$ cat src/rtl/axi_pkg.sv
// Shared AXI3 encodings and channel FSM state types for the register-file secondary.
package axi_pkg;

  typedef enum logic [1:0] {
    OKAY   = 2'b00,
    EXOKAY = 2'b01,
    SLVERR = 2'b10,
    DECERR = 2'b11
  } resp_t;

  typedef enum logic [1:0] {
    FIXED = 2'b00,
    INCR  = 2'b01,
    WRAP  = 2'b10
  } burst_t;

  typedef enum logic [1:0] {
    W_IDLE,
    W_DATA,
    W_RESP
  } wr_state_t;

  typedef enum logic {
    R_IDLE,
    R_DATA
  } rd_state_t;

  // Only FIXED and INCR are served; WRAP and the reserved encoding are errors.
  function automatic logic burst_supported(input logic [1:0] burst);
    return (burst == FIXED) || (burst == INCR);
  endfunction

endpackage

$ cat src/rtl/axi_reg_bank.sv
// Register storage with byte-strobe merge, read-only masking, flat export and per-register write strobes.
module axi_reg_bank
  import axi_pkg::*;
#(
  parameter int                  DATA_WIDTH = 32,
  parameter int                  NUM_REGS   = 16,
  parameter logic [NUM_REGS-1:0] RO_MASK    = '0,
  parameter int                  BANK_AW    = $clog2(NUM_REGS)
) (
  input  logic                           clk,
  input  logic                           rst,
  input  logic                           wr_en,
  input  logic [BANK_AW-1:0]             wr_addr,
  input  logic [DATA_WIDTH-1:0]          wr_data,
  input  logic [DATA_WIDTH/8-1:0]        wr_strb,
  input  logic [BANK_AW-1:0]             rd_addr,
  output logic [DATA_WIDTH-1:0]          rd_data,
  output logic [NUM_REGS*DATA_WIDTH-1:0] regs_o,
  output logic [NUM_REGS-1:0]            wr_pulse_o
);

  localparam int STRB_W = DATA_WIDTH / 8;

  logic [DATA_WIDTH-1:0] regs_q [NUM_REGS];
  logic [DATA_WIDTH-1:0] regs_d [NUM_REGS];
  logic [NUM_REGS-1:0]   wr_pulse_q;
  logic [NUM_REGS-1:0]   wr_pulse_d;

  // Merge enabled bytes into the addressed register unless it is read-only.
  always_comb begin
    regs_d     = regs_q;
    wr_pulse_d = '0;
    if (wr_en && !RO_MASK[wr_addr]) begin
      for (int b = 0; b < STRB_W; b++) begin
        if (wr_strb[b]) begin
          regs_d[wr_addr][b*8 +: 8] = wr_data[b*8 +: 8];
        end
      end
      wr_pulse_d[wr_addr] = 1'b1;
    end
  end

  // Register state and the one-cycle write strobes.
  always_ff @(posedge clk or posedge rst) begin
    if (rst) begin
      for (int i = 0; i < NUM_REGS; i++) begin
        regs_q[i] <= '0;
      end
      wr_pulse_q <= '0;
    end else begin
      regs_q     <= regs_d;
      wr_pulse_q <= wr_pulse_d;
    end
  end

  // Read port sees pre-write contents, so a same-cycle read returns the old value.
  assign rd_data    = regs_q[rd_addr];
  assign wr_pulse_o = wr_pulse_q;

  for (genvar g = 0; g < NUM_REGS; g++) begin : g_export
    assign regs_o[g*DATA_WIDTH +: DATA_WIDTH] = regs_q[g];
  end

endmodule

$ cat src/rtl/axi_regfile_secondary.sv
// AXI3 CSR secondary: independent write/read FSMs in front of a parametrised register bank.
module axi_regfile_secondary
  import axi_pkg::*;
#(
  parameter int                  DATA_WIDTH = 32,
  parameter int                  ADDR_WIDTH = 12,
  parameter int                  ID_WIDTH   = 4,
  parameter int                  NUM_REGS   = 16,
  parameter logic [NUM_REGS-1:0] RO_MASK    = '0
) (
  input  logic                           aclk,
  input  logic                           areset,
  input  logic [ID_WIDTH-1:0]            awid,
  input  logic [ADDR_WIDTH-1:0]          awaddr,
  input  logic [3:0]                     awlen,
  input  logic [2:0]                     awsize,
  input  logic [1:0]                     awburst,
  input  logic                           awvalid,
  output logic                           awready,
  input  logic [ID_WIDTH-1:0]            wid,
  input  logic [DATA_WIDTH-1:0]          wdata,
  input  logic [DATA_WIDTH/8-1:0]        wstrb,
  input  logic                           wlast,
  input  logic                           wvalid,
  output logic                           wready,
  output logic [ID_WIDTH-1:0]            bid,
  output logic [1:0]                     bresp,
  output logic                           bvalid,
  input  logic                           bready,
  input  logic [ID_WIDTH-1:0]            arid,
  input  logic [ADDR_WIDTH-1:0]          araddr,
  input  logic [3:0]                     arlen,
  input  logic [2:0]                     arsize,
  input  logic [1:0]                     arburst,
  input  logic                           arvalid,
  output logic                           arready,
  output logic [ID_WIDTH-1:0]            rid,
  output logic [DATA_WIDTH-1:0]          rdata,
  output logic [1:0]                     rresp,
  output logic                           rlast,
  output logic                           rvalid,
  input  logic                           rready,
  output logic [NUM_REGS*DATA_WIDTH-1:0] regs_o,
  output logic [NUM_REGS-1:0]            wr_pulse_o
);

  localparam int SIZE_LOG = $clog2(DATA_WIDTH / 8);
  localparam int IDX_W    = ADDR_WIDTH - SIZE_LOG;
  localparam int BANK_AW  = $clog2(NUM_REGS);
  localparam logic [IDX_W-1:0] NUM_REGS_IDX = IDX_W'(NUM_REGS);
  localparam logic [IDX_W-1:0] IDX_ONE      = IDX_W'(1);

  // Write channel state
  wr_state_t           w_state_q, w_state_d;
  logic                awready_q, awready_d;
  logic                wready_q, wready_d;
  logic                bvalid_q, bvalid_d;
  logic [ID_WIDTH-1:0] bid_q, bid_d;
  logic [1:0]          bresp_q, bresp_d;
  logic [ID_WIDTH-1:0] w_id_q, w_id_d;
  logic [IDX_W-1:0]    w_idx_q, w_idx_d;
  logic [3:0]          w_len_q, w_len_d;
  logic [3:0]          w_cnt_q, w_cnt_d;
  logic                w_fixed_q, w_fixed_d;
  logic                w_cmd_err_q, w_cmd_err_d;
  logic                w_resp_err_q, w_resp_err_d;
  logic                w_beat_err, w_last_beat, bank_wr_en;

  // Read channel state
  rd_state_t             r_state_q, r_state_d;
  logic                  arready_q, arready_d;
  logic                  rvalid_q, rvalid_d;
  logic                  rlast_q, rlast_d;
  logic [ID_WIDTH-1:0]   rid_q, rid_d;
  logic [1:0]            rresp_q, rresp_d;
  logic [DATA_WIDTH-1:0] rdata_q, rdata_d;
  logic [IDX_W-1:0]      r_idx_q, r_idx_d;
  logic [3:0]            r_len_q, r_len_d;
  logic [3:0]            r_cnt_q, r_cnt_d;
  logic                  r_fixed_q, r_fixed_d;
  logic                  r_cmd_err_q, r_cmd_err_d;
  logic                  rd_load, rd_clear, rd_cmd_err, rd_beat_err;
  logic [IDX_W-1:0]      rd_idx;
  logic [DATA_WIDTH-1:0] bank_rd_data;

  // wid is meaningless without interleaving; the low address bits only select bytes.
  logic unused_inputs;
  assign unused_inputs = ^{wid, awaddr[SIZE_LOG-1:0], araddr[SIZE_LOG-1:0]};

  // Write FSM: latch AW, apply one beat per W handshake, then hold the response until bready.
  always_comb begin
    w_state_d    = w_state_q;
    awready_d    = awready_q;
    wready_d     = wready_q;
    bvalid_d     = bvalid_q;
    bid_d        = bid_q;
    bresp_d      = bresp_q;
    w_id_d       = w_id_q;
    w_idx_d      = w_idx_q;
    w_len_d      = w_len_q;
    w_cnt_d      = w_cnt_q;
    w_fixed_d    = w_fixed_q;
    w_cmd_err_d  = w_cmd_err_q;
    w_resp_err_d = w_resp_err_q;
    w_beat_err   = 1'b0;
    w_last_beat  = 1'b0;
    bank_wr_en   = 1'b0;
    case (w_state_q)
      W_IDLE: begin
        if (awvalid) begin
          w_id_d       = awid;
          w_idx_d      = awaddr[ADDR_WIDTH-1:SIZE_LOG];
          w_len_d      = awlen;
          w_cnt_d      = '0;
          w_fixed_d    = (awburst == FIXED);
          w_cmd_err_d  = (awsize != 3'(SIZE_LOG)) || !burst_supported(awburst);
          w_resp_err_d = 1'b0;
          w_state_d    = W_DATA;
          awready_d    = 1'b0;
          wready_d     = 1'b1;
        end
      end
      W_DATA: begin
        if (wvalid) begin
          w_beat_err   = w_cmd_err_q || (w_idx_q >= NUM_REGS_IDX);
          w_last_beat  = (w_cnt_q == w_len_q);
          bank_wr_en   = !w_beat_err;
          w_resp_err_d = w_resp_err_q || w_beat_err || (wlast != w_last_beat);
          w_cnt_d      = w_cnt_q + 4'd1;
          if (!w_fixed_q) begin
            w_idx_d = w_idx_q + IDX_ONE;
          end
          if (w_last_beat) begin
            w_state_d = W_RESP;
            wready_d  = 1'b0;
            bvalid_d  = 1'b1;
            bid_d     = w_id_q;
            bresp_d   = w_resp_err_d ? SLVERR : OKAY;
          end
        end
      end
      W_RESP: begin
        if (bready) begin
          w_state_d = W_IDLE;
          bvalid_d  = 1'b0;
          awready_d = 1'b1;
        end
      end
      default: begin
        w_state_d = W_IDLE;
        awready_d = 1'b1;
        wready_d  = 1'b0;
        bvalid_d  = 1'b0;
      end
    endcase
  end

  // Write channel registers; reset abandons any burst without a response.
  always_ff @(posedge aclk or posedge areset) begin
    if (areset) begin
      w_state_q    <= W_IDLE;
      awready_q    <= 1'b1;
      wready_q     <= 1'b0;
      bvalid_q     <= 1'b0;
      bid_q        <= '0;
      bresp_q      <= '0;
      w_id_q       <= '0;
      w_idx_q      <= '0;
      w_len_q      <= '0;
      w_cnt_q      <= '0;
      w_fixed_q    <= 1'b0;
      w_cmd_err_q  <= 1'b0;
      w_resp_err_q <= 1'b0;
    end else begin
      w_state_q    <= w_state_d;
      awready_q    <= awready_d;
      wready_q     <= wready_d;
      bvalid_q     <= bvalid_d;
      bid_q        <= bid_d;
      bresp_q      <= bresp_d;
      w_id_q       <= w_id_d;
      w_idx_q      <= w_idx_d;
      w_len_q      <= w_len_d;
      w_cnt_q      <= w_cnt_d;
      w_fixed_q    <= w_fixed_d;
      w_cmd_err_q  <= w_cmd_err_d;
      w_resp_err_q <= w_resp_err_d;
    end
  end

  // Read FSM control: pick which index to load into the output register this cycle.
  always_comb begin
    r_state_d   = r_state_q;
    arready_d   = arready_q;
    rvalid_d    = rvalid_q;
    rlast_d     = rlast_q;
    rid_d       = rid_q;
    r_idx_d     = r_idx_q;
    r_len_d     = r_len_q;
    r_cnt_d     = r_cnt_q;
    r_fixed_d   = r_fixed_q;
    r_cmd_err_d = r_cmd_err_q;
    rd_load     = 1'b0;
    rd_clear    = 1'b0;
    rd_idx      = r_idx_q;
    rd_cmd_err  = r_cmd_err_q;
    case (r_state_q)
      R_IDLE: begin
        if (arvalid) begin
          rid_d       = arid;
          r_idx_d     = araddr[ADDR_WIDTH-1:SIZE_LOG];
          r_len_d     = arlen;
          r_cnt_d     = '0;
          r_fixed_d   = (arburst == FIXED);
          r_cmd_err_d = (arsize != 3'(SIZE_LOG)) || !burst_supported(arburst);
          r_state_d   = R_DATA;
          arready_d   = 1'b0;
          rvalid_d    = 1'b1;
          rlast_d     = (arlen == 4'd0);
          rd_load     = 1'b1;
          rd_idx      = r_idx_d;
          rd_cmd_err  = r_cmd_err_d;
        end
      end
      R_DATA: begin
        if (rready) begin
          if (r_cnt_q == r_len_q) begin
            r_state_d = R_IDLE;
            arready_d = 1'b1;
            rvalid_d  = 1'b0;
            rlast_d   = 1'b0;
            rd_clear  = 1'b1;
          end else begin
            r_cnt_d = r_cnt_q + 4'd1;
            if (!r_fixed_q) begin
              r_idx_d = r_idx_q + IDX_ONE;
            end
            rlast_d = (r_cnt_d == r_len_q);
            rd_load = 1'b1;
            rd_idx  = r_idx_d;
          end
        end
      end
      default: begin
        r_state_d = R_IDLE;
        arready_d = 1'b1;
        rvalid_d  = 1'b0;
        rlast_d   = 1'b0;
      end
    endcase
  end

  // Read data path: sample the bank for the chosen index, zeroing error beats.
  always_comb begin
    rdata_d     = rdata_q;
    rresp_d     = rresp_q;
    rd_beat_err = 1'b0;
    if (rd_load) begin
      rd_beat_err = rd_cmd_err || (rd_idx >= NUM_REGS_IDX);
      rdata_d     = rd_beat_err ? '0 : bank_rd_data;
      rresp_d     = rd_beat_err ? SLVERR : OKAY;
    end else if (rd_clear) begin
      rdata_d = '0;
      rresp_d = OKAY;
    end
  end

  // Read channel registers; data and response hold while the beat is stalled.
  always_ff @(posedge aclk or posedge areset) begin
    if (areset) begin
      r_state_q   <= R_IDLE;
      arready_q   <= 1'b1;
      rvalid_q    <= 1'b0;
      rlast_q     <= 1'b0;
      rid_q       <= '0;
      rresp_q     <= '0;
      rdata_q     <= '0;
      r_idx_q     <= '0;
      r_len_q     <= '0;
      r_cnt_q     <= '0;
      r_fixed_q   <= 1'b0;
      r_cmd_err_q <= 1'b0;
    end else begin
      r_state_q   <= r_state_d;
      arready_q   <= arready_d;
      rvalid_q    <= rvalid_d;
      rlast_q     <= rlast_d;
      rid_q       <= rid_d;
      rresp_q     <= rresp_d;
      rdata_q     <= rdata_d;
      r_idx_q     <= r_idx_d;
      r_len_q     <= r_len_d;
      r_cnt_q     <= r_cnt_d;
      r_fixed_q   <= r_fixed_d;
      r_cmd_err_q <= r_cmd_err_d;
    end
  end

  axi_reg_bank #(
    .DATA_WIDTH (DATA_WIDTH),
    .NUM_REGS   (NUM_REGS),
    .RO_MASK    (RO_MASK),
    .BANK_AW    (BANK_AW)
  ) u_bank (
    .clk        (aclk),
    .rst        (areset),
    .wr_en      (bank_wr_en),
    .wr_addr    (w_idx_q[BANK_AW-1:0]),
    .wr_data    (wdata),
    .wr_strb    (wstrb),
    .rd_addr    (rd_idx[BANK_AW-1:0]),
    .rd_data    (bank_rd_data),
    .regs_o     (regs_o),
    .wr_pulse_o (wr_pulse_o)
  );

  assign awready = awready_q;
  assign wready  = wready_q;
  assign bvalid  = bvalid_q;
  assign bid     = bid_q;
  assign bresp   = bresp_q;
  assign arready = arready_q;
  assign rvalid  = rvalid_q;
  assign rlast   = rlast_q;
  assign rid     = rid_q;
  assign rresp   = rresp_q;
  assign rdata   = rdata_q;

endmodule
$ cat config.mk
export PLATFORM = asap7
export DESIGN_NAME = axi_regfile_secondary
export DESIGN_NICKNAME = d
export VERILOG_FILES = /design/src/rtl/axi_pkg.sv /design/src/rtl/axi_reg_bank.sv /design/src/rtl/axi_regfile_secondary.sv
export SDC_FILE = /design/constraint.sdc
export NUM_CORES = 1
export LEC_CHECK = 0
export BUFFER_PORTS_ARGS = -buffer_cell BUFx2_ASAP7_75t_R
export CORE_ASPECT_RATIO = 1.75
export CORE_MARGIN = 1.2
export CORE_UTILIZATION = 55
export CORNER = TC
export DETAILED_ROUTE_END_ITERATION = 8
export GPL_TIMING_DRIVEN = 0
export HOLD_SLACK_MARGIN = 15.0
export PLACE_DENSITY = 0.92
export SLEW_MARGIN = 0
export SYNTH_ARGS = -nofsm -noshare
export SYNTH_HDL_FRONTEND = slang
export SYNTH_SLANG_ARGS = --single-unit
$ cat constraint.sdc
# times in ps, capacitances in fF
create_clock -name aclk -period 2780 [get_ports aclk]
set_input_delay 139 -clock aclk [delete_from_list [all_inputs] [get_ports aclk]]
set_output_delay 139 -clock aclk [all_outputs]
set_load 2 [all_outputs]
# Word level (Yosys, flattened, before mapping)
# Memories as Yosys holds them, arrays and structs flattened.
# Cells that the tools add are included.
[totals] register_bits=626 latchBits=0 mem_bits_rw=0 mem_bits_ro=16 input_bits=98 output_inout_bits=578 word_cells=204 n_memories=1
[classes] addsub=4 multipliers=0 div_mod_pow=0 magnitude_cmp=7 n_eq_ne=19 n_shift=0 muxes=92 n_bitwise=6 reduce_logical=33
[mem_list] name="(name not given)" depth=16 word_bits=1 rd=1 rd_ports_with_merged_regs=0 wr=0 line="axi_reg_bank.sv:33" rtl="if (wr_en && !RO_MASK[wr_addr]) begin"
[ops] cell="2-to-1 mux 512 bit" n=7
[ops] cell="bitwise mux 512 bit" n=4
[ops] cell="demux 32 bit (select 4 bit)" n=4
[ops] cell="2-to-1 mux 32 bit" n=6
[ops] cell="binary-select mux 32 bit (select 4 bit)" n=1
[ops] cell="2-to-1 mux 10 bit" n=7
[ops] cell="case mux 10 bit (2 select lines)" n=2
[ops] cell="2-to-1 mux 16 bit" n=2
[ops] cell="2-to-1 mux 1 bit" n=31
[ops] cell="2-to-1 mux 24 bit" n=1
[ops] cell="adder 10 x 1 -> 10 bit, second input constant" n=2
[ops] cell=">= comparator 10 x 5 -> 1 bit, second input constant" n=2
[ops] cell="2-to-1 mux 4 bit" n=5
[ops] cell="2-to-1 mux 2 bit" n=8
[ops] cell="!= test 2 bit, second input constant" n=8
[ops] cell="case mux 4 bit (2 select lines)" n=2
[ops] cell="AND reduction 4 bit" n=4
[ops] cell="AND reduction 3 bit" n=5
[ops] cell="equality test 4 bit" n=3
[ops] cell="case mux 1 bit (2 select lines)" n=6
[ops] cell=">= comparator 5 bit, second input constant" n=2
[ops] cell="inverter 4 -> 5 bit" n=2
[ops] cell="case mux 1 bit (3 select lines)" n=3
[ops] cell="adder 4 x 1 -> 4 bit, second input constant" n=2
[ops] cell="other kinds (19)" n=42

# Logic depth before layout (Yosys ltp)
# Gate-level depths: netlist of the first run.
[logic_depth] word_depth=16 ltp_mapped=14 ltp_nobuf=10

# Cells and area by module
# Synthesis of the first run repeated with hierarchy kept, for this count alone.
[unflattened] cells_unflattened=3634 area_unflattened_um2=505.401
[modules_own_cells] module="axi_reg_bank" n_inst=1 cells_per_inst=3064 area_each_um2=421.537 seq_area_each_um2=200.154
[modules_own_cells] module="axi_regfile_secondary" n_inst=1 cells_per_inst=570 area_each_um2=83.864 seq_area_each_um2=36.392

# Worst setup path after synthesis of the first run
# OpenSTA, ideal clock, no wires.
[synth_timing] path_kind="input to register" from="input rready" to="register rdata_q[11], in the netlist rdata[11]" setup_ps=20.5 arrival_time_ps=463.8 required_ps=2759.5 setup_slack_ps=2295.7 stages=11 n_path_buf=3 path_cell_list="NAND2x1 -> OR3x1 -> OR4x1 -> OA211x2 -> BUFx6f -> OR5x1 -> OR4x1 -> BUFx6f -> BUFx12f -> AOI21x1 -> AO221x2"
[synth_between] word_cells_on_any_way=15 cone_classes="1 x order compare; 11 x mux; 1 x bitwise; 2 x reduce/logical"
[synth_rtl] element="start: declaration" line="axi_regfile_secondary.sv:42" rtl="input logic rready,"
[synth_rtl] element="2-to-1 mux 10 bit"
[synth_rtl] element="case mux 10 bit (2 select lines)"
[synth_rtl] element="named net r_idx_d[6]" line="axi_regfile_secondary.sv:77" rtl="logic [IDX_W-1:0] r_idx_q, r_idx_d;"
[synth_rtl] element=">= comparator 10 x 5 -> 1 bit" line="axi_regfile_secondary.sv:259" rtl="rd_beat_err = rd_cmd_err || (rd_idx >= NUM_REGS_IDX);"
[synth_rtl] element="logical OR 1 bit" line="axi_regfile_secondary.sv:259"
[synth_rtl] element="2-to-1 mux 32 bit" line="axi_regfile_secondary.sv:260" rtl="rdata_d = rd_beat_err ? '0 : bank_rd_data;"
[synth_rtl] element="2-to-1 mux 32 bit" line="axi_regfile_secondary.sv:258" rtl="if (rd_load) begin"
[synth_rtl] element="end signal: assignment" line="axi_regfile_secondary.sv:290" rtl="rdata_q <= rdata_d;"
[synth_rtl] element="end: declaration" line="axi_regfile_secondary.sv:76" rtl="logic [DATA_WIDTH-1:0] rdata_q, rdata_d;"
# The timed path passes the listed nets, and every way through them passes these cells. The select of a mux whose other input is x is not followed.
# A chain may end at the register's enable or synchronous reset.

# Worst setup path in the final report of the first run
[layout_timing] from="register r_len_q[2]" to="register rdata_q[15], in the netlist rdata[15]"
[layout_between] elab_chain_len=10 word_cells_on_any_way=19 cone_classes="1 x order compare; 1 x eq/ne; 14 x mux; 1 x bitwise; 2 x reduce/logical"
[layout_lines] element="start: declaration" line="axi_regfile_secondary.sv:78" rtl="logic [3:0] r_len_q, r_len_d;"
[layout_lines] element="start signal: assignment" line="axi_regfile_secondary.sv:292" rtl="r_len_q <= r_len_d;"
[layout_lines] element="equality test 4 bit (*)" line="axi_regfile_secondary.sv:227" rtl="if (r_cnt_q == r_len_q) begin"
[layout_lines] element="2-to-1 mux 10 bit (*) (2 in a row)"
[layout_lines] element="case mux 10 bit (2 select lines) (*)"
[layout_lines] element="named net r_idx_d[0]" line="axi_regfile_secondary.sv:77"
[layout_lines] element="inverter 4 -> 5 bit (implied by the code)" line="axi_reg_bank.sv:57" rtl="assign rd_data = regs_q[rd_addr];"
[layout_lines] element="binary-select mux 32 bit (select 4 bit)" line="axi_reg_bank.sv:57"
[layout_lines] element="2-to-1 mux 32 bit (implied by the code) (2 in a row)" line="axi_reg_bank.sv:57"
[layout_lines] element="2-to-1 mux 32 bit (*)" line="axi_regfile_secondary.sv:260"
[layout_lines] element="2-to-1 mux 32 bit (*)" line="axi_regfile_secondary.sv:258"
# The timed path passes the listed nets; every way through them passes the cells marked *. The select of a mux whose other input is x is not followed.

==> results.yml, run 1 <==
sta:
  drv_slew: 0
  finalCritPeriodShare_pct: 19.8
  fmax_ghz: 1.82
  period_needed_ps: 551
  fin_skew_ps: 14.5
  setup_viol: 0
  worst_pin_slew_ps: 119
  maxSlewHeadroom_pct: 62.8
  fin_tns_setup_ps: 0
  layout_setup_ws_ps: 2229
  whs_ps: 38.5
  rsz0062_at_grt: "no"
  hold_viol: 0
run_status:
  status: "complete, no violations"
pwr:
  switching_power_uw: 421
  p_leak_uw: 0.508
  powerDensity_mw_per_mm2: 1570
  power_frac_seq_pct: 22.0
  swShare_pct: 45.6
  intPower_uw: 501
  power.share.clock_pct: 20.0
  peakVddDrop_v: 0.000827
  comb_power_share_pct: 58.0
floorplan:
  die_width_um: 24.8
  rows: 144
  initial_utilization_pct: 55.7
  core_area_um2: 869
  die_h_um: 41.6
  pin_count: 676
  die-area_mm2: 0.00103
drt:
  avgRoutedWirePerCell_um: 3.27
  drt_iter0_drc: 1241
  route.detailed.drc: 0
  dr.pass1.iters: 7
  vias: 41500
  vias_per_cell: 8.01
  routed_wirelength_um: 17000
  final_antenna_net_count: 0
placement:
  place_congestion: 0.660
  portBuffers: 662
  dpl_cell_area_um2: 573
  dp_hpwl_um: 13800
  post-place-ws_ps: 2185
synthesis:
  yosysSeqAreaShare_pct: 48.9
  netlist_area_um2: 484
  synth_top_area_cell: "DFFASRHQNx1"
  synth-seq-cells: 624
  netlist_top_cells_area: "DFFASRHQNx1, AO21x1, OA21x2"
  synth_ff_type: "DFFASRHQNx1"
  synth.top_cell.area_share_pct: 48.9
  avgSynthCellArea_um2: 0.137
  yosys_warnings: 1
  synthCells: 3537
  yosysUniqueCellTypes: 47
  async_reset_ff_share_pct: 100
clock_network:
  cts_max_level: 1
  ctsHoldBuffers: 0
  clockRootBuffer: "BUFx8"
  path_clk_slew_ps: 18
  cts_buffers: 31
  postCtsSetupRepairBufs: 0
  cts.sinks: 624
  clockBufferDepth: 3
  ctsResizeCount: 0
  clkLatencyLatePin_ps: 110
  cts_tree: "done"
setup_path:
  start_kind: "flip-flop"
  slowest_stage: "DFFASRHQNx1"
  critPathKind: "flip-flop to flip-flop"
  endpoint_kind: "flip-flop"
  crit_path_cell_trace: "XNOR2x2, AND4x2, BUFx6f, OR4x1, NAND3x2, INVx4, NOR2x1, BUFx2, OA211x2, OR4x1, AO222x2"
  crit_path_frequent_cell: "OR4x1"
  critPathArrivalTime_ps: 644
  path_max_fanout: 10
  cpPeakStageDelay_ps: 83
  worstPathRequired_ps: 2873
final_layout:
  finish.instance_area_um2: 586
  area_growth_pct: 21.1
  drive_gt1_share_pct: 38.9
  final_util_pct: 67.5
  nets: 4966
  insertedDiodeCount: 0
  fill_cells: 4279
job:
  max_cap_violations: 0
global_route:
  grt_util_all_layers_pct: 18.9
  grt_max_degree: 61
  grt_pass1_wl_um: 23400
  grt_pass1_vias: 35900
  grt_overflow: 0
worst_hold_path:
  hold_class: "input pin to async pin"
Yosys cell counts, types with 10 or more instances:
cell         number
OR4x1            49
OA21x2          421
OA211x2         174
AND2x2          206
OR2x2            11
AO21x1          541
OA33x2           42
OR3x1            24
DFFASRHQNx1     624
NAND2x1         258
AND3x1           35
BUFx2           243
NOR2x1          139
OAI21x1          15
AO221x2          20
AO222x2          10
AND4x1           10
INVx1           606
AOI21x1          29
metrics by stage:
stage | total power (uW) | cells
floorplan | 606 | 4161
global placement | 728 | 5111
detailed placement | 730 | 5123
CTS | 909 | 5180
global route | 935 | 5180
finish | 923 | 5180
cells in the final DEF, fill, tap and decap left out, types with 11 or more instances in the layout:
master       count
AND2x2         206
AND3x1          35
AO21x1         541
AO221x2         20
AOI21x1         29
BUFx16f         31
BUFx2          909
DFFASRHQNx1    624
INVx1          605
NAND2x1        258
NOR2x1         139
OA211x2        174
OA21x2         421
OA33x2          42
OAI21x1         15
OR2x2           11
OR3x1           24
OR4x1           49
TIEHIx1        624
sequential cells by signal, indices dropped and copies added, names as in the netlist, 2 cells and up:
name,flops
u_bank.wr_pulse_o,16
w_state_q,2
rid,4
bid,4
w_idx_q,10
r_len_q,4
w_len_q,4
r_cnt_q,4
u_bank.regs_o,512
r_idx_q,10
w_cnt_q,4
rdata,32
w_id_q,4
layer usage:
layer	wire length (um)	global-route usage, %	vias up
M3	8850	42.2	4812
M6	16	0.0121	10
M2	4080	36.1	22300
M1	-	-	13700
M7	35	0.339	-
M5	864	5.82	36
M4	3110	7.80	655
path summary, 6_finish.rpt:
check	start	end	slack, ps	depth (start not counted)
worst max-delay path	r_len_q[2]	rdata[15]	2229	11
worst min-delay path	areset	u_bank.regs_o[293]	38	2
worst max register to register	r_len_q[2]	rdata[15]	2229	11
worst min register to register	rlast	rlast	58	1
max in group asynchronous	areset	u_bank.regs_o[219]	2434	6
min in group aclk	awaddr[11]	w_idx_q[9]	51	3
area by class of cell:
type / count / area [um^2] / share of cell area (%)
Clock buffer: 42 / 11.1 / 1.90
Clock inverter: 15 / 2.16 / 0.368
Tie cell: 626 / 27.4 / 4.67
Timing Repair Buffer: 674 / 53.2 / 9.07
Inverter: 608 / 26.7 / 4.56
Buffer: 260 / 20.0 / 3.40
Multi-Input combinational cell: 2043 / 201 / 34.3
Tap cell: 288 / 8.40 / 1.43
Sequential cell: 624 / 237 / 40.3
kinds of logic (layout without fill, tap and decap cells):
kind of cell	count (synthesis)	after routing	share of synthesized area, %
other	2	626	0.0181
flip-flops	624	624	48.9
AO/OA/AOI/OAI	1278	1278	27.0
buffers and inverters	868	1599	9.63
AND/OR/NAND/NOR	748	748	13.9
XOR/XNOR	17	17	0.569
power groups by stage:
stage,clock network [uW],registers [uW],logic (uW)
CTS,182,203,524
floorplan,0,210,397
detailed placement,0,208,522
global placement,0,212,515
global route,189,204,542
finish,185,203,535
worst max-delay path: cells and delay by family, from the launching register on:
kind                   cells  cell delay (ps)
AO/OA/AOI/OAI              2               94
XOR/XNOR                   1               40
buffers and inverters      3              105
flip-flops                 1               83
AND/OR/NAND/NOR            5              191
Power figures use the tool's default switching activity.
==> run 2, diff against run 1 <==
ABC_AREA = 1   (was unset)
CORE_UTILIZATION = 52   (was 55)
PLACE_DENSITY = 0.91   (was 0.92)
clock period = 478 ps   (was 2780 ps; I/O delays follow)
==> run 2 against run 1 <==
The run now ends with slew limit, setup timing unresolved. Non-clock buffer count grew 387. Via count grew 9.1%. Hold slack lost 17 ps. Sequential cell count is the same. Final cell count grew 15%. Combinational power grew to 10 times the previous value. Global-route usage shrank 0.22 points. Maximum frequency grew 10%. Clock power grew to 5.8 times the previous value. Largest cell class unchanged. Largest power group unchanged.
==> results.yml, run 2 <==
run_status:
  status: "finished with violations"
  violations: "slew limit, setup timing"
drt:
  wl_m2_um: 4650
  wl_m4_um: 3750
  routed_wirelength_um: 18700
  final_antenna_net_count: 0
  route.detailed.drc: 0
  drt_iter0_drc: 990
  wl_m3_um: 9180
  avgRoutedWirePerCell_um: 3.14
  vias_per_cell: 7.61
  dr.pass1.iters: 5
  vias: 45300
synthesis:
  async_reset_ff_share_pct: 100
  yosysSeqAreaShare_pct: 46.1
  synth_ff_type: "DFFASRHQNx1"
  avgSynthCellArea_um2: 0.133
  yosys-top-cells-count: "INVx1, DFFASRHQNx1, NOR2x1"
  netlist_top_cells_area: "DFFASRHQNx1, NOR2x1, AO21x1"
  synth.top_cell.area_share_pct: 46.1
  yosys_warnings: 1
  synth_top_area_cell: "DFFASRHQNx1"
  synthCells: 3869
  yosysUniqueCellTypes: 42
  yosysMostFrequentCell: "INVx1"
  netlist_area_um2: 513
  synth-seq-cells: 624
setup_path:
  crit_path_frequent_cell: "NOR2x1"
  critPathArrivalTime_ps: 588
  r2r_end: "u_bank.regs_o[64]"
  crit_path_cell_trace: "INVx1, AND3x1, INVx1, NOR2x1, BUFx2, NAND2x1, NOR2x1, BUFx3, NOR2x1, AO21x1"
  worstPathRequired_ps: 566
  rr_worst_depth: 10
  cpPeakStageDelay_ps: 73
  endpoint_kind: "flip-flop"
  reg2reg_slack_ps: -22
  reg2reg_from: "w_state_q[0]"
  start_kind: "flip-flop"
  critPathKind: "flip-flop to flip-flop"
  slowest_stage: "DFFASRHQNx1"
  path_max_fanout: 10
placement:
  portBuffers: 664
  dpl_cell_area_um2: 601
  dp_hpwl_um: 13800
  post-place-ws_ps: 5.65
  place_congestion: 0.642
job:
  max_cap_violations: 0
sta:
  fmax_ghz: 2.00
  drv_slew: 4
  fin_skew_ps: 15.3
  rsz0062_at_grt: "yes"
  worst_pin_slew_ps: 321
  finalCritPeriodShare_pct: 105
  maxSlewHeadroom_pct: -0.374
  layout_setup_ws_ps: -21.9
  hold_viol: 0
  setup_viol: 99
  period_needed_ps: 500
final_layout:
  final_cell_mix: "BUFx2, INVx1, DFFASRHQNx1, TIEHIx1, NOR2x1"
  drive_gt1_share_pct: 28.5
  final_util_pct: 66.0
  insertedDiodeCount: 0
  nets: 5714
  largest_reg_flops: 512
  finish.instance_area_um2: 646
  layout_commonest_cell: "BUFx2"
  area_growth_pct: 25.9
pwr:
  p_leak_uw: 0.540
  comb_power_share_pct: 66.7
  p_total_uw: 8040
  powerDensity_mw_per_mm2: 12400
  power.share.clock_pct: 13.4
  switching_power_uw: 4100
  power_frac_seq_pct: 19.9
  swShare_pct: 51.0
  intPower_uw: 3940
  peakVddDrop_v: 0.00738
global_route:
  grt_overflow: 0
  use_m4_pct: 9.97
  grt_max_degree: 133
  grt_util_m2_pct: 36.4
  grt_pass1_vias: 39800
  grt_util_all_layers_pct: 18.7
  busiest_layer: "M3"
  grt_pass1_wl_um: 25700
  use_m3_pct: 39.1
floorplan:
  pin_count: 676
  die-area_mm2: 0.00115
  core_area_um2: 979
  die_width_um: 26.2
  die_h_um: 44.0
  initial_utilization_pct: 52.4
  rows: 153
clock_network:
  cts_max_level: 1
  cts.sinks: 624
  path_clk_slew_ps: 22
  clockBufferDepth: 3
  cts_buffers: 30
  clockRootBuffer: "BUFx8"
  cts_tree: "done"
  clkLatencyLatePin_ps: 113
worst_hold_path:
  min_from: "awaddr[9]"
  hold_class: "input pin to flip-flop"
  holdPathStages: 8
  min_to: "w_idx_q[7]"
run 2: changes by cell type after synthesis, sizes merged, moves of 32 or more:
| cell | before | now |
|---|---|---|
| NAND3 | 3 | 35 |
| AOI21 | 29 | 166 |
| OAI21 | 15 | 206 |
| NAND2 | 258 | 416 |
| INV | 608 | 640 |
| AO21 | 541 | 597 |
| OA21 | 421 | 107 |
| OA211 | 174 | 1 |
| NOR2 | 139 | 621 |
| OR4 | 49 | 10 |
| AND2 | 207 | 77 |
| OA33 | 42 | 0 |
run 2: timing repair:
item / in CTS / in global routing
cloned: 0 / 1
endpoints found under the setup margin: 19 / 178
hold endpoints to repair: 823 / 7
pin swaps: 0 / 4
hold buffers: 406 / 3
setup buffers: 0 / 13
run 2: worst max path at each step:
stage                       from                end  slack [ps]  depth (start not counted)
finish              w_state_q[0]  u_bank.regs_o[64]         -22                         10
global placement          areset            arready        -207                          2
detailed placement  w_state_q[0]   u_bank.regs_o[2]           6                          9
floorplan                 areset            arready          50                          1
global route        w_state_q[0]  u_bank.regs_o[72]         -20                         10
CTS                 w_state_q[0]   u_bank.regs_o[4]          -4                          9
run 2: metrics by stage:
stage          hold slack [ps]  TNS [ps]  cells
2_1_floorplan             31.3         0   4493
3_3_place_gp              48.5     -1043   5463
3_5_place_dp              48.9         0   5468
4_1_cts                   15.0     -28.9   5930
5_1_grt                   15.4     -1174   5946
6_report                  21.3     -1043   5946
run 2: critical path: cells and delay by family (launching register included):
family | cells | cell delay (ps)
DFF | 1 | 73
and+or+nand+nor | 5 | 225
buffers and inverters | 4 | 147
AOI/OAI and AO/OA | 1 | 21
run 2: logic make-up after synthesis:
group / count (synthesis) / share of synthesized area [%]
and+or+nand+nor: 1232 / 21.6
AOI/OAI and AO/OA: 1122 / 21.9
buffers and inverters: 870 / 9.78
DFF: 624 / 46.1
xor gates and xnor gates: 19 / 0.599
other: 2 / 0.0170
run 2: final cells by class:
class | count | area, um^2
inverter | 640 | 28.6
tie | 626 | 27.4
buffer | 229 | 22.2
clock inverter | 18 | 2.23
timing repair buffer | 1092 | 81.8
clock buffer | 38 | 10.9
sequential | 624 | 237
fill | 4365 | 333
tap | 306 | 8.92
multi-input combinational | 2373 | 227
run 2: layer usage:
layer / vias to the layer above / part of all wire [%]
M1: 15000 / -
M2: 23900 / 25
M3: 5544 / 49
M4: 825 / 20
M5: 38 / 5.6
M6: 0 / 0.16
M7: - / 0
run 2: power groups by stage:
stage	Clock [uW]	Sequential (uW)	Combinational, uW
floorplan	0	1630	4040
global placement	0	1650	4990
detailed placement	0	1630	5060
CTS	1060	1590	5200
global route	1100	1600	5490
finish	1080	1600	5360
==> run 3, diff against run 2 <==
ABC_AREA = unset   (was 1)
==> run 3 against run 2 <==
The run still ends with slew limit, setup timing unresolved. Global-route usage grew 1.1 points. Critical path depth rose by 3. Worst setup slack better by 2.0 ps. Critical path type unchanged. Largest power group unchanged.
==> results.yml, run 3 (synthesis gave the netlist of run 1 again) <==
final_layout:
  finish.instance_area_um2: 619
  nets: 5403
  largest_reg_flops: 512
  insertedDiodeCount: 0
  drive_gt1_share_pct: 44.0
  final_util_pct: 67.3
  final_cell_mix: "BUFx2, DFFASRHQNx1, TIEHIx1"
  layout_commonest_cell: "BUFx2"
  area_growth_pct: 27.9
floorplan:
  core_area_um2: 919
  die_h_um: 42.8
  initial_utilization_pct: 52.7
  pin_count: 676
  rows: 148
  die_width_um: 25.5
  die-area_mm2: 0.00109
clock_network:
  cts.sinks: 624
  clockBufferDepth: 3
  clkLatencyLatePin_ps: 112
  clockRootBuffer: "BUFx8"
  cts_tree: "done"
  cts_max_level: 1
  cts_buffers: 30
  path_clk_slew_ps: 24
worst_hold_path:
  hold_class: "input pin to flip-flop"
  holdPathStages: 7
run_status:
  violations: "slew limit, setup timing"
  status: "finished with violations"
placement:
  place_congestion: 0.664
  post-place-ws_ps: -50.2
  dp_hpwl_um: 13800
  portBuffers: 662
  dpl_cell_area_um2: 571
sta:
  fin_tns_setup_ps: -355
  finalCritPeriodShare_pct: 104
  fmax_ghz: 2.01
  maxSlewHeadroom_pct: -24.5
  layout_setup_ws_ps: -19.9
  period_needed_ps: 498
  worst_pin_slew_ps: 398
  setup_viol: 32
  drv_slew: 106
  rsz0062_at_grt: "yes"
  hold_viol: 0
  fin_skew_ps: 15.5
drt:
  route.detailed.drc: 0
  wl_m4_um: 3680
  avgRoutedWirePerCell_um: 3.35
  dr.pass1.iters: 5
  final_antenna_net_count: 0
  vias_per_cell: 8.08
  drt_iter0_drc: 1496
  wl_m3_um: 9690
  wl_m2_um: 4240
  vias: 45500
  routed_wirelength_um: 18800
global_route:
  grt_max_degree: 157
  grt_overflow: 0
  grt_util_all_layers_pct: 19.8
  grt_pass1_vias: 39100
  grt_pass1_wl_um: 25800
pwr:
  powerDensity_mw_per_mm2: 9130
  p_leak_uw: 0.545
  peakVddDrop_v: 0.00408
setup_path:
  critPathKind: "flip-flop to flip-flop"
  start_kind: "flip-flop"
  path_max_fanout: 10
  crit_path_cell_trace: "BUFx4f, XNOR2x1, AND4x2, OR3x2, AND3x1, NOR2x1, INVx2, BUFx6f, NOR2x2, BUFx6f, OA211x2, OR4x1, AO222x2"
  worstPathRequired_ps: 575
  cpPeakStageDelay_ps: 59
  crit_path_frequent_cell: "BUFx6f"
  slowest_stage: "DFFASRHQNx1"
  rr_worst_depth: 13
  critPathArrivalTime_ps: 595
  endpoint_kind: "flip-flop"
job:
  max_cap_violations: 0
run 3: cell count changes in the layout (fill, tap and decap cells not counted), sizes merged, moves of 137 or more:
cell | before | now
OA211 | 1 | 174
OA21 | 107 | 421
OAI21 | 206 | 15
NAND2 | 416 | 258
AOI21 | 166 | 29
NOR2 | 621 | 139
run 3: repair_timing:
item	CTS	global route
resized for setup	48	20
endpoints found under the setup margin	32	32
hold buffers	413	2
setup buffers	19	8
pin swaps	18	13
gates cloned	1	0
endpoints found under the hold margin	911	4
run 3: metal layers:
layer	global-route usage (%)	vias to the layer above	share of wire, %
M3	43.6	6019	51
M4	9.50	1007	20
M7	0.342	-	0.22
M1	-	14600	-
M2	36.6	23800	22
M6	0.253	11	0.39
M5	6.78	77	5.9
run 3: per-stage QoR:
| step | hold WS (ps) | total power (uW) | instances |
|---|---|---|---|
| floorplan | 31.7 | 3510 | 4161 |
| global placement | 48.6 | 4210 | 5119 |
| detailed placement | 47.7 | 4230 | 5123 |
| CTS | 15.1 | 5470 | 5611 |
| global route | 16.4 | 5720 | 5624 |
| finish | 16.6 | 5650 | 5624 |
run 3: worst paths after layout:
check | from | slack [ps] | endpoint
max in group asynchronous | areset | 120 | awready
max | r_cnt_q[1] | -20 | rdata[22]
min reg2reg | rlast | 58 | rlast
min | awid[3] | 17 | w_id_q[3]
max reg2reg | r_cnt_q[1] | -20 | rdata[22]
min in group asynchronous | areset | 34 | u_bank.regs_o[419]
run 3: worst max-delay path, delay by kind of cell, from the launching register on:
family / cells / cell delay (ps)
and+or+nand+nor: 6 / 198
xor gates and xnor gates: 1 / 27
buffers and inverters: 4 / 93
DFF: 1 / 59
AOI/OAI and AO/OA: 2 / 90
run 3: cell type report:
class,count,area [um^2]
tap,296,8.63
clock buffer,38,10.8
inverter,608,27.1
buffer,260,21.1
multi-input combinational,2043,201
timing repair buffer,1112,84.1
clock inverter,17,2.36
sequential,624,237
tie,626,27.4
fill,3920,300
run 3: power breakdown:
part,total (uW),internal [uW],switching [uW]
Combinational,3400,1480,1920
Sequential,1180,1100,77.4
Clock,1070,497,573
